### src/rtl/mux4_scan_ctrl.sv
// -----------------------------------------------------------------------------
// mux4_scan_ctrl
//
// Round-robin scan controller for a 4-channel word mux. It picks the next
// requesting channel, drives the mux select, waits SETTLE extra cycles for the
// mux output to settle, captures the selected word and holds it on a
// valid/ready output together with its channel tag. The winning source gets a
// one-cycle, one-hot ack when its word is captured.
//
// Optional build macro: MUX_SCAN_PARITY_EN
//   When defined, an extra output out_par carries the even parity (XOR) of the
//   captured word. When undefined, neither the port nor the logic exists.
//
// Parameters
//   WIDTH   data width of the mux word (default 16)
//   SETTLE  extra settle cycles between select change and capture (0..3)
//
// Ports
//   clk        in   1      rising-edge clock
//   rst_n      in   1      asynchronous active-low reset
//   req        in   4      per-channel data-pending request
//   mux_in     in   WIDTH  word returned by the external 4-way mux
//   sel        out  2      channel select to the external mux
//   ack        out  4      one-hot, one-cycle capture pulse to the winner
//   out_data   out  WIDTH  captured word
//   out_ch     out  2      channel index of out_data
//   out_valid  out  1      out_data/out_ch valid
//   out_par    out  1      parity of out_data (MUX_SCAN_PARITY_EN only)
//   out_ready  in   1      downstream accept (handshake on valid && ready)
// -----------------------------------------------------------------------------
module mux4_scan_ctrl #(
  parameter int WIDTH  = 16,
  parameter int SETTLE = 0
) (
  input  logic             clk,
  input  logic             rst_n,
  input  logic [3:0]       req,
  input  logic [WIDTH-1:0] mux_in,
  output logic [1:0]       sel,
  output logic [3:0]       ack,
  output logic [WIDTH-1:0] out_data,
  output logic [1:0]       out_ch,
  output logic             out_valid,
`ifdef MUX_SCAN_PARITY_EN
  output logic             out_par,
`endif
  input  logic             out_ready
);

  typedef enum logic [1:0] {
    ST_IDLE = 2'd0,
    ST_WAIT = 2'd1,
    ST_HOLD = 2'd2
  } state_e;

  // SETTLE is limited to 0..3, so the 2-bit counter reaches it without wrapping.
  localparam logic [1:0] SETTLE_CNT = 2'(SETTLE);

  state_e           state_q, state_d;
  logic [1:0]       sel_q, sel_d;
  logic [1:0]       last_q, last_d;
  logic [1:0]       cnt_q, cnt_d;
  logic [3:0]       ack_q, ack_d;
  logic [WIDTH-1:0] out_data_q, out_data_d;
  logic [1:0]       out_ch_q, out_ch_d;
  logic             out_valid_q, out_valid_d;
`ifdef MUX_SCAN_PARITY_EN
  logic             out_par_q, out_par_d;
`endif

  logic             grant_valid;
  logic [1:0]       grant_ch;
  logic [1:0]       cand;
  logic             settle_done;
  logic             accept;

  // Round-robin search: start one past the last winner and take the first
  // requesting channel. Starting after last_q is what gives every held
  // request a grant within four grants, while a lone requester still wins
  // back-to-back because the search wraps round to it.
  always_comb begin
    grant_valid = 1'b0;
    grant_ch    = last_q;
    cand        = 2'd0;
    for (int i = 1; i <= 4; i++) begin
      cand = last_q + 2'(i);
      if (!grant_valid && req[cand]) begin
        grant_valid = 1'b1;
        grant_ch    = cand;
      end
    end
  end

  assign settle_done = (cnt_q == SETTLE_CNT);
  assign accept      = out_valid_q && out_ready;

  // State register plus all registered outputs. Reset is asynchronous so an
  // in-flight scan is dropped immediately; last resets to 3 so the first
  // search after reset begins at channel 0.
  always_ff @(posedge clk or negedge rst_n) begin
    if (!rst_n) begin
      state_q     <= ST_IDLE;
      sel_q       <= 2'd0;
      last_q      <= 2'd3;
      cnt_q       <= 2'd0;
      ack_q       <= 4'd0;
      out_data_q  <= '0;
      out_ch_q    <= 2'd0;
      out_valid_q <= 1'b0;
`ifdef MUX_SCAN_PARITY_EN
      out_par_q   <= 1'b0;
`endif
    end else begin
      state_q     <= state_d;
      sel_q       <= sel_d;
      last_q      <= last_d;
      cnt_q       <= cnt_d;
      ack_q       <= ack_d;
      out_data_q  <= out_data_d;
      out_ch_q    <= out_ch_d;
      out_valid_q <= out_valid_d;
`ifdef MUX_SCAN_PARITY_EN
      out_par_q   <= out_par_d;
`endif
    end
  end

  // Next-state logic. Requests are looked at only in IDLE; once a channel is
  // selected the capture always completes, even if its request drops.
  always_comb begin
    state_d = state_q;
    unique case (state_q)
      ST_IDLE: if (grant_valid) state_d = ST_WAIT;
      ST_WAIT: if (settle_done) state_d = ST_HOLD;
      ST_HOLD: if (accept)      state_d = ST_IDLE;
      default:                  state_d = ST_IDLE;
    endcase
  end

  // Output / datapath logic. Everything holds by default and ack falls back
  // to zero, which makes ack a single-cycle pulse issued only on capture.
  // The accept cycle returns to IDLE without arbitrating, so a new grant can
  // happen no earlier than the following edge.
  always_comb begin
    sel_d       = sel_q;
    last_d      = last_q;
    cnt_d       = cnt_q;
    ack_d       = 4'd0;
    out_data_d  = out_data_q;
    out_ch_d    = out_ch_q;
    out_valid_d = out_valid_q;
`ifdef MUX_SCAN_PARITY_EN
    out_par_d   = out_par_q;
`endif
    unique case (state_q)
      ST_IDLE: begin
        if (grant_valid) begin
          sel_d  = grant_ch;
          last_d = grant_ch;
          cnt_d  = 2'd0;
        end
      end
      ST_WAIT: begin
        if (settle_done) begin
          out_data_d  = mux_in;
          out_ch_d    = sel_q;
          out_valid_d = 1'b1;
          ack_d       = 4'b0001 << sel_q;
`ifdef MUX_SCAN_PARITY_EN
          out_par_d   = ^mux_in;
`endif
        end else begin
          cnt_d = cnt_q + 2'd1;
        end
      end
      ST_HOLD: begin
        if (accept) out_valid_d = 1'b0;
      end
      default: begin
        out_valid_d = 1'b0;
      end
    endcase
  end

  assign sel       = sel_q;
  assign ack       = ack_q;
  assign out_data  = out_data_q;
  assign out_ch    = out_ch_q;
  assign out_valid = out_valid_q;
`ifdef MUX_SCAN_PARITY_EN
  assign out_par   = out_par_q;
`endif

endmodule

### config.mk
export PLATFORM = asap7
export DESIGN_NAME = mux4_scan_ctrl
export DESIGN_NICKNAME = d
export VERILOG_FILES = /design/src/rtl/mux4_scan_ctrl.sv
export SDC_FILE = /design/constraint.sdc
export NUM_CORES = 1
export LEC_CHECK = 0
export ABC_AREA = 1
export BUFFER_PORTS_ARGS = -buffer_cell BUFx2_ASAP7_75t_R
export CAP_MARGIN = 20
export CORE_ASPECT_RATIO = 1.1
export CORE_MARGIN = 0.5
export CORE_UTILIZATION = 54
export CORNER = BC
export DETAILED_ROUTE_END_ITERATION = 10
export PLACE_DENSITY = 0.83
export SYNTH_ARGS = -nofsm -noshare
export SYNTH_HDL_FRONTEND = slang
export SYNTH_SLANG_ARGS = --single-unit
### constraint.sdc
# times in ps, capacitances in fF
create_clock -name clk -period 195 [get_ports clk]
set_input_delay 9.75 -clock clk [delete_from_list [all_inputs] [get_ports clk]]
set_output_delay 9.75 -clock clk [all_outputs]
set_load 1 [all_outputs]
==> results of run 1 <==
cell type report:
cell class | count | area, um^2 | share of cell area
flip-flops and latches | 31 | 11.8 | 0.361
multi-input cells | 101 | 9.91 | 0.305
repair buffers | 72 | 5.39 | 0.166
inverters | 40 | 1.87 | 0.0574
well taps | 50 | 1.46 | 0.0448
tie cells | 31 | 1.36 | 0.0417
clock buffers | 7 | 0.773 | 0.0238
power groups by stage:
stage	clock network [W]	registers, W	logic [W]
2_1_floorplan	0	0.000446	0.000719
3_3_place_gp	0	0.000441	0.000885
3_5_place_dp	0	0.000443	0.000894
4_1_cts	0.000171	0.000435	0.000907
5_1_grt	0.000177	0.000440	0.000949
6_report	0.000170	0.000435	0.000905
state kept, by name (all words and copies together) (netlist names):
register	flops
ack	4
cnt_q	2
last_q	2
out_ch	2
out_data	16
out_valid	1
sel	2
state_q	2
layout by cell type (no fill, tap or decap), drive strengths merged:
master,n
AND2,8
OA21,1
XOR2,2
NAND2,25
NOR3,1
INV,40
AO21,21
BUF,79
OR2,1
AND3,19
OAI21,12
OR3,1
OA211,1
NOR2,5
TIEHI,31
AOI21,4
DFFASRHQN,31
stage by stage:
step,setup slack (ps),util,area [um^2],hold slack [ps],instances
finish,4.65,0.762,32.5,1.71,332
global placement,4.36,0.711,30.3,28.6,306
global route,1.07,0.762,32.5,1.17,332
CTS,0.0937,0.762,32.5,1.33,332
floorplan,7.84,-,25.5,-16.0,209
detailed placement,1.82,0.711,30.3,29.4,306
routing by layer:
| layer | part of all wire | routed length (um) | up-vias |
|---|---|---|---|
| M7 | 0 | 0 | - |
| M6 | 0 | 0 | 0 |
| M5 | 0.049 | 21 | 0 |
| M4 | 0.086 | 37 | 31 |
| M3 | 0.54 | 231 | 113 |
| M2 | 0.32 | 140 | 964 |
| M1 | - | - | 720 |
worst max path at each step:
stage	start	end	slack (ps)
after floorplan	last_q[0]	last_q[0]	8
after global placement	last_q[0]	cnt_q[0]	4
after detailed placement	last_q[0]	cnt_q[0]	2
after CTS	last_q[0]	cnt_q[0]	0.09
after global routing	last_q[0]	cnt_q[0]	1
final	last_q[0]	cnt_q[0]	5
cells by family (layout without fill, tap and decap cells):
logic type	Yosys count	count (layout)	synth area share
simple gates	60	60	0.233
xor+xnor	2	2	0.0145
compound gates	39	39	0.162
flops	31	31	0.486
other cells	1	31	0.00181
buf+inv	46	119	0.102
timing repair:
item	CTS	global route
gates resized for setup	0	1
setup buffers	0	0
endpoints found under the hold margin	45	0
setup endpoints to repair	0	1
hold buffers	19	0
critical path, delay by kind of cell, from the launching register on:
family	cells	cell delay (ps)
compound gates	2	28
buf+inv	3	43
flops	1	44
simple gates	5	57
==> reports/metrics.yaml, run 1 <==
status: "complete, no violations"
clock_path_buffers: 2
drv_slew: 0
maxCapViolations: 0
cts_buffers: 5
synth_common_cells: "INVx1, DFFASRHQNx1, AO21x1, NAND2x1, AND3x1"
fp.dieH_um: 8.02
p_sw_frac: 0.423
finalHoldViolCount: 0
grt_use_m3: 0.217
grt.total_usage: 0.100
synth.most_common_cell: "INVx1"
regToRegStartpoint: "last_q[0]"
insertion_delay_ps: 36
holdCritPathClass: "in -> async"
syn_inst: 179
synth_top_area_cell: "DFFASRHQNx1"
ys_types: 22
grt_pass1_vias: 1822
gp_congestion: 0.495
cp.required_ps: 218
rsz0062_at_grt: "no"
async_reset_ff_frac: 1.00
worstPathMaxFanout: 13
power.switching_w: 0.000639
cts_sinks: 31
core_area_um2: 42.6
finish.net_count: 305
m4_usage: 0.0252
drc_errors: 0
grt_max_degree: 20
num_rows: 25
setup_violations: 0
wl_per_cell_um: 1.30
post-route-period-util: 0.976
grtUsagem2: 0.202
busiest_layer: "M3"
timing.fmax_ghz: 5.25
fin_crit_ps: 190
syn_to_final_growth_pct: 34.4
fin_tns_setup_ps: 0
ant_nets: 0
netlist_area_um2: 24.2
gr-total-overflow: 0
yosysSeqAreaShare: 0.486
die_w_um: 7.38
place.detailed.hpwl_um: 315
io_pins: 48
slew_headroom: 0.800
crit_chain: "BUFx6f, INVx2, NAND2x1, NAND2x1, NAND2x1, OA21x2, INVx5, NAND2x2, NAND2x2, OAI21x1"
num_vias: 1828
totalPowerFinal_w: 0.00151
worst_path_most_repeated_cell: "NAND2x1"
die-area_um2: 59.2
synthFlopType: "DFFASRHQNx1"
port_buffers: 47
critPathKind: "reg -> reg"
cp-start-kind: "flip-flop"
grt_pass1_wl_um: 728
yosys_warnings: 1
tightestPinTransition_ps: 64.0
clk_pin_slew_worst_paths_ps: 22
reg2regPathDepth: 10
vias_per_cell: 5.51
drt_iter0_drc: 25
power.density_nw_per_um2: 46500
routed_wl_um: 431
root_buffer: "BUFx2"
cts_tree: "built"
initial_core_util: 0.567
n_antenna_cell: 0
slowest_stage: "DFFASRHQNx1"
drive_gt1_frac: 0.351
first_pass_iters: 2
synth_area_leaders: "DFFASRHQNx1, AO21x1, NAND2x1"
finClkSkew_ps: 3.26
pwr-share-seq: 0.288
critPathMaxStageDelay_ps: 44
p_clk_frac: 0.113
avgSynthCellArea_um2: 0.135
reg2reg_to: "cnt_q[0]"
worstPathArrival_ps: 214
ys_ff_latch: 31
r2r_setup_slack_ps: 5
yosysTopAreaCellShare: 0.486
internal_power_w: 0.000871
nFillCells: 239
p_leak_nw: 15.3
pwr-share-comb: 0.599
ir_worst_vdd_uv: 8020
cts-htree-levels: 2
critPathCaptureType: "flip-flop"
No activity file was read; power rests on OpenSTA's default activity.
==> inputs of run 2 (changes only) <==
--- a/config.mk
+++ b/config.mk
@@ -13,7 +13,7 @@
 export CORE_UTILIZATION = 54
 export CORNER = BC
 export DETAILED_ROUTE_END_ITERATION = 10
-export PLACE_DENSITY = 0.83
+export PLACE_DENSITY = 0.94
 export SYNTH_ARGS = -nofsm -noshare
 export SYNTH_HDL_FRONTEND = slang
 export SYNTH_SLANG_ARGS = --single-unit
==> reports/metrics.yaml, run 2 (synthesized netlist as in run 1, its figures left out) <==
status: "complete, no violations"
finish.net_count: 306  # +0.33%
worstPathMaxFanout: 10  # -3
tightestPinTransition_ps: 89.6  # +25.6 ps
initial_core_util: 0.567  # unchanged
cts-htree-levels: 2  # unchanged
port_buffers: 47  # unchanged
holdCritPathClass: "in -> reg"
worstPathArrival_ps: 216  # +2 ps
nFillCells: 202  # -15%
insertion_delay_ps: 37  # about the same
regToRegStartpoint: "last_q[0]"
cp-start-kind: "flip-flop"
die_w_um: 7.38  # unchanged
p_leak_nw: 15.5  # +1.0%
wl_per_cell_um: 1.46  # +13%
drive_gt1_frac: 0.352  # +0.00105
fin_tns_setup_ps: 0  # unchanged
post-place-ws_ps: 8.95  # +7.13 ps
fin_crit_ps: 191  # +0.488 ps
place.detailed.hpwl_um: 321  # +2.0%
gp_congestion: 0.510  # +3.1%
pwr-share-comb: 0.596  # -0.003
clk_pin_slew_worst_paths_ps: 23  # about the same
io_pins: 48  # unchanged
num_vias: 1882  # +3.0%
cts_tree: "built"
post-route-period-util: 0.979  # +0.00250
power.density_nw_per_um2: 46700  # +0.59%
reg2reg_to: "last_q[0]"
pwr-share-seq: 0.288  # about the same
grt_pass1_vias: 1812  # -0.55%
cts_buffers: 5  # unchanged
layout_common_cells: "BUFx2, INVx1, DFFASRHQNx1, TIEHIx1, AO21x1"
r2r_setup_slack_ps: 4  # about the same
largest_reg_flops: 16  # unchanged
n_antenna_cell: 0  # unchanged
ant_nets: 0  # unchanged
power.switching_w: 0.000653  # +2.1%
reg2regPathDepth: 9  # -1
dp_cells: 305  # -0.33%
critPathCapture: "last_q[0]"
vias_per_cell: 5.63  # +2.3%
rsz0062_at_grt: "yes"
root_buffer: "BUFx2"
clock_path_buffers: 2  # unchanged
drt_iter0_drc: 35  # +40%
grt.total_usage: 0.108  # +0.00745
cts_sinks: 31  # unchanged
stdcell_count: 334  # +0.60%
crit_chain: "BUFx6f, NAND2x1, OAI21x1, NAND2x1, NAND2x2, INVx3, NAND2x2, XOR2x1, OAI21x1"
totalPowerFinal_w: 0.00153  # +1.2%
finalHoldViolCount: 0  # unchanged
p_clk_frac: 0.116  # +0.003
internal_power_w: 0.000875  # +0.49%
first_pass_iters: 4  # +2
drc_errors: 0  # unchanged
critical_path.startpoint: "last_q[0]"
critPathCaptureType: "flip-flop"
grt_max_degree: 24  # +20%
slowest_stage: "DFFASRHQNx1"
critPathKind: "reg -> reg"
num_rows: 25  # unchanged
gr-total-overflow: 0  # unchanged
maxCapViolations: 0  # unchanged
fp.dieH_um: 8.02  # unchanged
critPathMaxStageDelay_ps: 53  # +8 ps
timing.fmax_ghz: 5.24  # -0.26%
die-area_um2: 59.2  # unchanged
fin_ws_ps: 4.17  # -0.488 ps
ir_worst_vdd_uv: 10000  # +25%
slew_headroom: 0.720  # -0.0800
core_area_um2: 42.6  # unchanged
finClkSkew_ps: 3.14  # -0.123 ps
p_sw_frac: 0.427  # +0.00389
grt_pass1_wl_um: 775  # +6.5%
fin_hold_ws_ps: 4.23  # +2.52 ps
drv_slew: 0  # unchanged
syn_to_final_growth_pct: 35.2
setup_violations: 0  # unchanged
final_common_cell: "BUFx2"
routed_wl_um: 488  # +13%
cp.required_ps: 220  # +2 ps
-- run 2: area by class of cell --
cell class	count	area [um^2]	share of cell area
sequential	31	11.8	0.359
tap	50	1.46	0.0446
timing repair buffer	73	5.47	0.167
inverter	40	1.85	0.0566
clock buffer	7	0.773	0.0236
multi-input combinational	101	9.97	0.305
clock inverter	1	0.0729	0.00223
tie	31	1.36	0.0415
-- run 2: power by group through the flow --
stage	logic (W)	clock network [W]	registers, W
after detailed placement	0.000885	0	0.000445
after floorplan	0.000719	0	0.000446
after global placement	0.000869	0	0.000443
after CTS	0.000894	0.000178	0.000438
after global routing	0.000947	0.000186	0.000445
final	0.000911	0.000177	0.000440
-- run 2: per-layer routing --
layer / track usage / vias up / routed length [um]
M7: 0 / - / 0
M6: 0 / 0 / 0
M5: 0.0507 / 0 / 27
M4: 0.0171 / 38 / 44
M3: 0.243 / 138 / 277
M2: 0.208 / 983 / 139
M1: - / 723 / -
-- run 2: timing repair --
item	CTS	global route
gates resized for setup	0	1
endpoints found under the setup margin	0	4
hold buffers	20	0
setup buffers	0	1
hold endpoints to repair	45	0
-- run 2: worst min-delay path by stage --
stage	startpoint	to	slack (ps)	cells after the start
6_report	mux_in[0]	out_data[0]	4	4
5_1_grt	mux_in[0]	out_data[0]	3	4
4_1_cts	mux_in[14]	out_data[14]	4	4
3_5_place_dp	rst_n	out_data[14]	29	1
3_3_place_gp	rst_n	out_data[14]	28	1
2_1_floorplan	rst_n	last_q[0]	-16	0
-- run 2: worst max-delay path: cells and delay by family (launching register included) --
family                 cells  cell delay, ps
AND/OR/NAND/NOR            4              49
AO/OA/AOI/OAI              2              23
XOR/XNOR                   1              21
buffers and inverters      2              32
flip-flops                 1              53
-- run 2: stage by stage --
step,util,instance area [um^2]
final,0.767,32.7
after global routing,0.767,32.7
after CTS,0.763,32.6
after detailed placement,0.709,30.3
after global placement,0.709,30.3
after floorplan,-,25.5
==> inputs of run 3 (changes only) <==
==> config.mk (replaced) <==
export PLATFORM = asap7
export DESIGN_NAME = mux4_scan_ctrl
export DESIGN_NICKNAME = d
export VERILOG_FILES = /design/src/rtl/mux4_scan_ctrl.sv
export SDC_FILE = /design/constraint.sdc
export NUM_CORES = 1
export LEC_CHECK = 0
export BUFFER_PORTS_ARGS = -buffer_cell BUFx2_ASAP7_75t_R
export CAP_MARGIN = 20
export CORE_ASPECT_RATIO = 1.1
export CORE_MARGIN = 0.5
export CORE_UTILIZATION = 52
export CORNER = BC
export DETAILED_ROUTE_END_ITERATION = 10
export PLACE_DENSITY = 0.93
export SYNTH_ARGS = -nofsm -noshare
export SYNTH_HDL_FRONTEND = slang
export SYNTH_SLANG_ARGS = --single-unit
==> reports/metrics.yaml, run 3 <==
async_reset_ff_frac: 1.00  # unchanged
yosysTopAreaCellShare: 0.567  # +0.0814
register_area_um2: 11.8  # unchanged
num_rows: 24  # -4.0%
ir_worst_vdd_uv: 7110  # -29%
wirelength_m2_um: 123  # -12%
finalHoldViolCount: 0  # unchanged
holdCritPathClass: "in -> reg"
cts_setup_buffers: 0  # unchanged
yosys_warnings: 1  # unchanged
n_antenna_cell: 0  # unchanged
vias_per_cell: 5.33  # -5.4%
pwr-share-seq: 0.390  # +0.102
fp.dieH_um: 7.62  # -5.0%
nFillCells: 187  # -7.4%
stdcell_count: 291  # -13%
m4_length_um: 35  # -20%
num_vias: 1551  # -18%
p_leak_nw: 12.9  # -17%
synth.most_common_cell: "INVx1"
synth-simple-area-share: 0.179  # -0.0538
avgSynthCellArea_um2: 0.145  # +7.2%
cts_buffers: 5  # unchanged
die_w_um: 7.02  # -4.9%
slew_headroom: 0.704  # -0.0161
largest_reg_flops: 16  # unchanged
critPathCaptureType: "flip-flop"
finish.utilization: 0.741  # -0.0259
yosysSeqAreaShare: 0.567  # +0.0814
post-place-ws_ps: 22.5  # +13.6 ps
tightestPinTransition_ps: 94.8  # +5.14 ps
grt.total_usage: 0.0913  # -0.0166
worstPathBufferInverterCount: 1  # -1
setup_violations: 0  # unchanged
synth_common_cells: "INVx1, DFFASRHQNx1, AND2x2, AO21x1, AND3x1"
multi_input_area_um2: 6.94  # -30%
gr-total-overflow: 0  # unchanged
pwr-share-comb: 0.471  # -0.125
timing.fmax_ghz: 5.58  # +6.5%
core_area_um2: 38.5  # -9.7%
place.detailed.hpwl_um: 252  # -22%
fin_ws_ps: 15.9  # +11.7 ps
synth_top_area_cell: "DFFASRHQNx1"
synthFlopType: "DFFASRHQNx1"
grtUsagem2: 0.184  # -0.0238
maxCapViolations: 0  # unchanged
insertion_delay_ps: 36  # about the same
synth_area_leaders: "DFFASRHQNx1, INVx1, AND2x2"
cts-htree-levels: 2  # unchanged
clock_path_buffers: 2  # unchanged
gp_congestion: 0.484  # -5.1%
drt_iter0_drc: 26  # -26%
finish.net_count: 265  # -13%
finClkSkew_ps: 2.69  # -0.450 ps
internal_power_w: 0.000751  # -14%
layout_common_cells: "BUFx2, INVx1, DFFASRHQNx1, TIEHIx1, AND2x2"
die-area_um2: 53.5  # -9.6%
crit_chain: "INVx3, AND4x2, AND2x2, AO21x1"
initial_core_util: 0.538  # -0.0289
grt_pass1_vias: 1508  # -17%
io_pins: 48  # unchanged
busiest_layer: "M3"
ys_types: 23  # +4.5%
cp.required_ps: 218  # about the same
critPathMaxStageDelay_ps: 57  # +4 ps
power.switching_w: 0.000394  # -40%
critPathKind: "reg -> reg"
routed_wl_um: 360  # -26%
synth-compound-area-share: 0.156  # -0.00662
netlist_area_um2: 20.7  # -14%
grt_max_degree: 28  # +17%
wl_per_cell_um: 1.24  # -15%
synth_comb_area_leader: "simple AND/OR/NAND/NOR gates"
r2r_setup_slack_ps: 16  # +12 ps
m4_usage: 0.0445  # +0.0274
dp_cells: 264  # -13%
fin_crit_ps: 179  # -11.7 ps
grt_pass1_wl_um: 606  # -22%
worstPathArrival_ps: 203  # -13 ps
syn_to_final_growth_pct: 37.7
p_sw_frac: 0.344  # -0.0832
fin_tns_setup_ps: 0  # unchanged
worstPathMaxFanout: 26  # +16
cts_tree: "built"
grt_use_m3: 0.188  # -0.0551
syn_inst: 143  # -20%
root_buffer: "BUFx2"
drv_slew: 0  # unchanged
clk_pin_slew_worst_paths_ps: 19  # -4 ps
rsz0062_at_grt: "no"
slowest_stage: "DFFASRHQNx1"
p_clk_frac: 0.139  # +0.023
synth-xor-area-share: 0  # -0.0145
drive_gt1_frac: 0.465  # +0.113
cp-start-kind: "flip-flop"
post-route-period-util: 0.919  # -0.0601
cts_sinks: 31  # unchanged
drc_errors: 0  # unchanged
critical_path.top_delay_family: "simple AND/OR/NAND/NOR gates"
synthAdderAreaFrac: 0  # unchanged
port_buffers: 47  # unchanged
wl_m3_um: 185  # -33%
ant_nets: 0  # unchanged
first_pass_iters: 3  # -1
status: "complete, no violations"
ys_ff_latch: 31  # unchanged
final_common_cell: "BUFx2"
power.density_nw_per_um2: 40100  # -14%
-- run 3: changes by cell type after synthesis, moves of 7 or more --
cell     delta
OAI21x1     -8
AND2x2      +7
AND3x1     -10
AO21x1     -10
AO21x2      +7
NAND2x1    -17
-- run 3: path summary, 6_finish.rpt --
| path | startpoint | endpoint | cells past startpoint |
|---|---|---|---|
| max | state_q[0] | out_data[10] | 4 |
| min | out_ready | out_valid | 4 |
| max reg2reg | state_q[0] | out_data[10] | 4 |
| min reg2reg | cnt_q[1] | state_q[0] | 1 |
| max in group asynchronous | rst_n | sel[0] | 4 |
| min in group asynchronous | rst_n | out_data[4] | 3 |
-- run 3: worst register-to-register path: cells and delay by family (launching register included) --
kind | cells | stage delay [ps]
flip-flops | 1 | 57
buffers and inverters | 1 | 13
AO/OA/AOI/OAI | 1 | 12
AND/OR/NAND/NOR | 2 | 85
-- run 3: power groups by stage --
| stage | Sequential [W] | Clock [W] | Combinational, W |
|---|---|---|---|
| after floorplan | 0.000446 | 0 | 0.000420 |
| after global placement | 0.000452 | 0 | 0.000523 |
| after detailed placement | 0.000454 | 0 | 0.000528 |
| after CTS | 0.000447 | 0.000160 | 0.000540 |
| after global routing | 0.000452 | 0.000168 | 0.000566 |
| final | 0.000447 | 0.000159 | 0.000539 |
-- run 3: layout make-up --
| type | instances | area share |
|---|---|---|
| tie cells | 31 | 0.0475 |
| inverters | 34 | 0.0532 |
| well taps | 48 | 0.0491 |
| flip-flops and latches | 31 | 0.412 |
| clock buffers | 8 | 0.0261 |
| repair buffers | 66 | 0.169 |
| multi-input cells | 73 | 0.243 |
-- run 3: per-layer routing --
layer,up-vias,share of wire
M2,821,0.34
M4,26,0.097
M3,91,0.51
M6,0,0
M5,0,0.047
M1,613,-
M7,-,0
-- run 3: what timing repair did --
item,CTS,global route
hold endpoints to repair,45,0
gates resized for setup,0,0
hold buffers,19,0
-- run 3: cell families after synthesis --
family / Yosys count
flip-flops: 31
AND/OR/NAND/NOR: 41
buffers and inverters: 38
AO/OA/AOI/OAI: 32
other: 1
-- run 3: stage by stage --
stage | hold WS, ps | total power, W | cell area [um^2]
CTS | 4.27 | 0.00115 | 28.5
global route | 3.39 | 0.00119 | 28.5
global placement | 29.4 | 0.000975 | 26.4
floorplan | -16.0 | 0.000865 | 22.0
detailed placement | 29.2 | 0.000982 | 26.4
finish | 4.54 | 0.00114 | 28.5
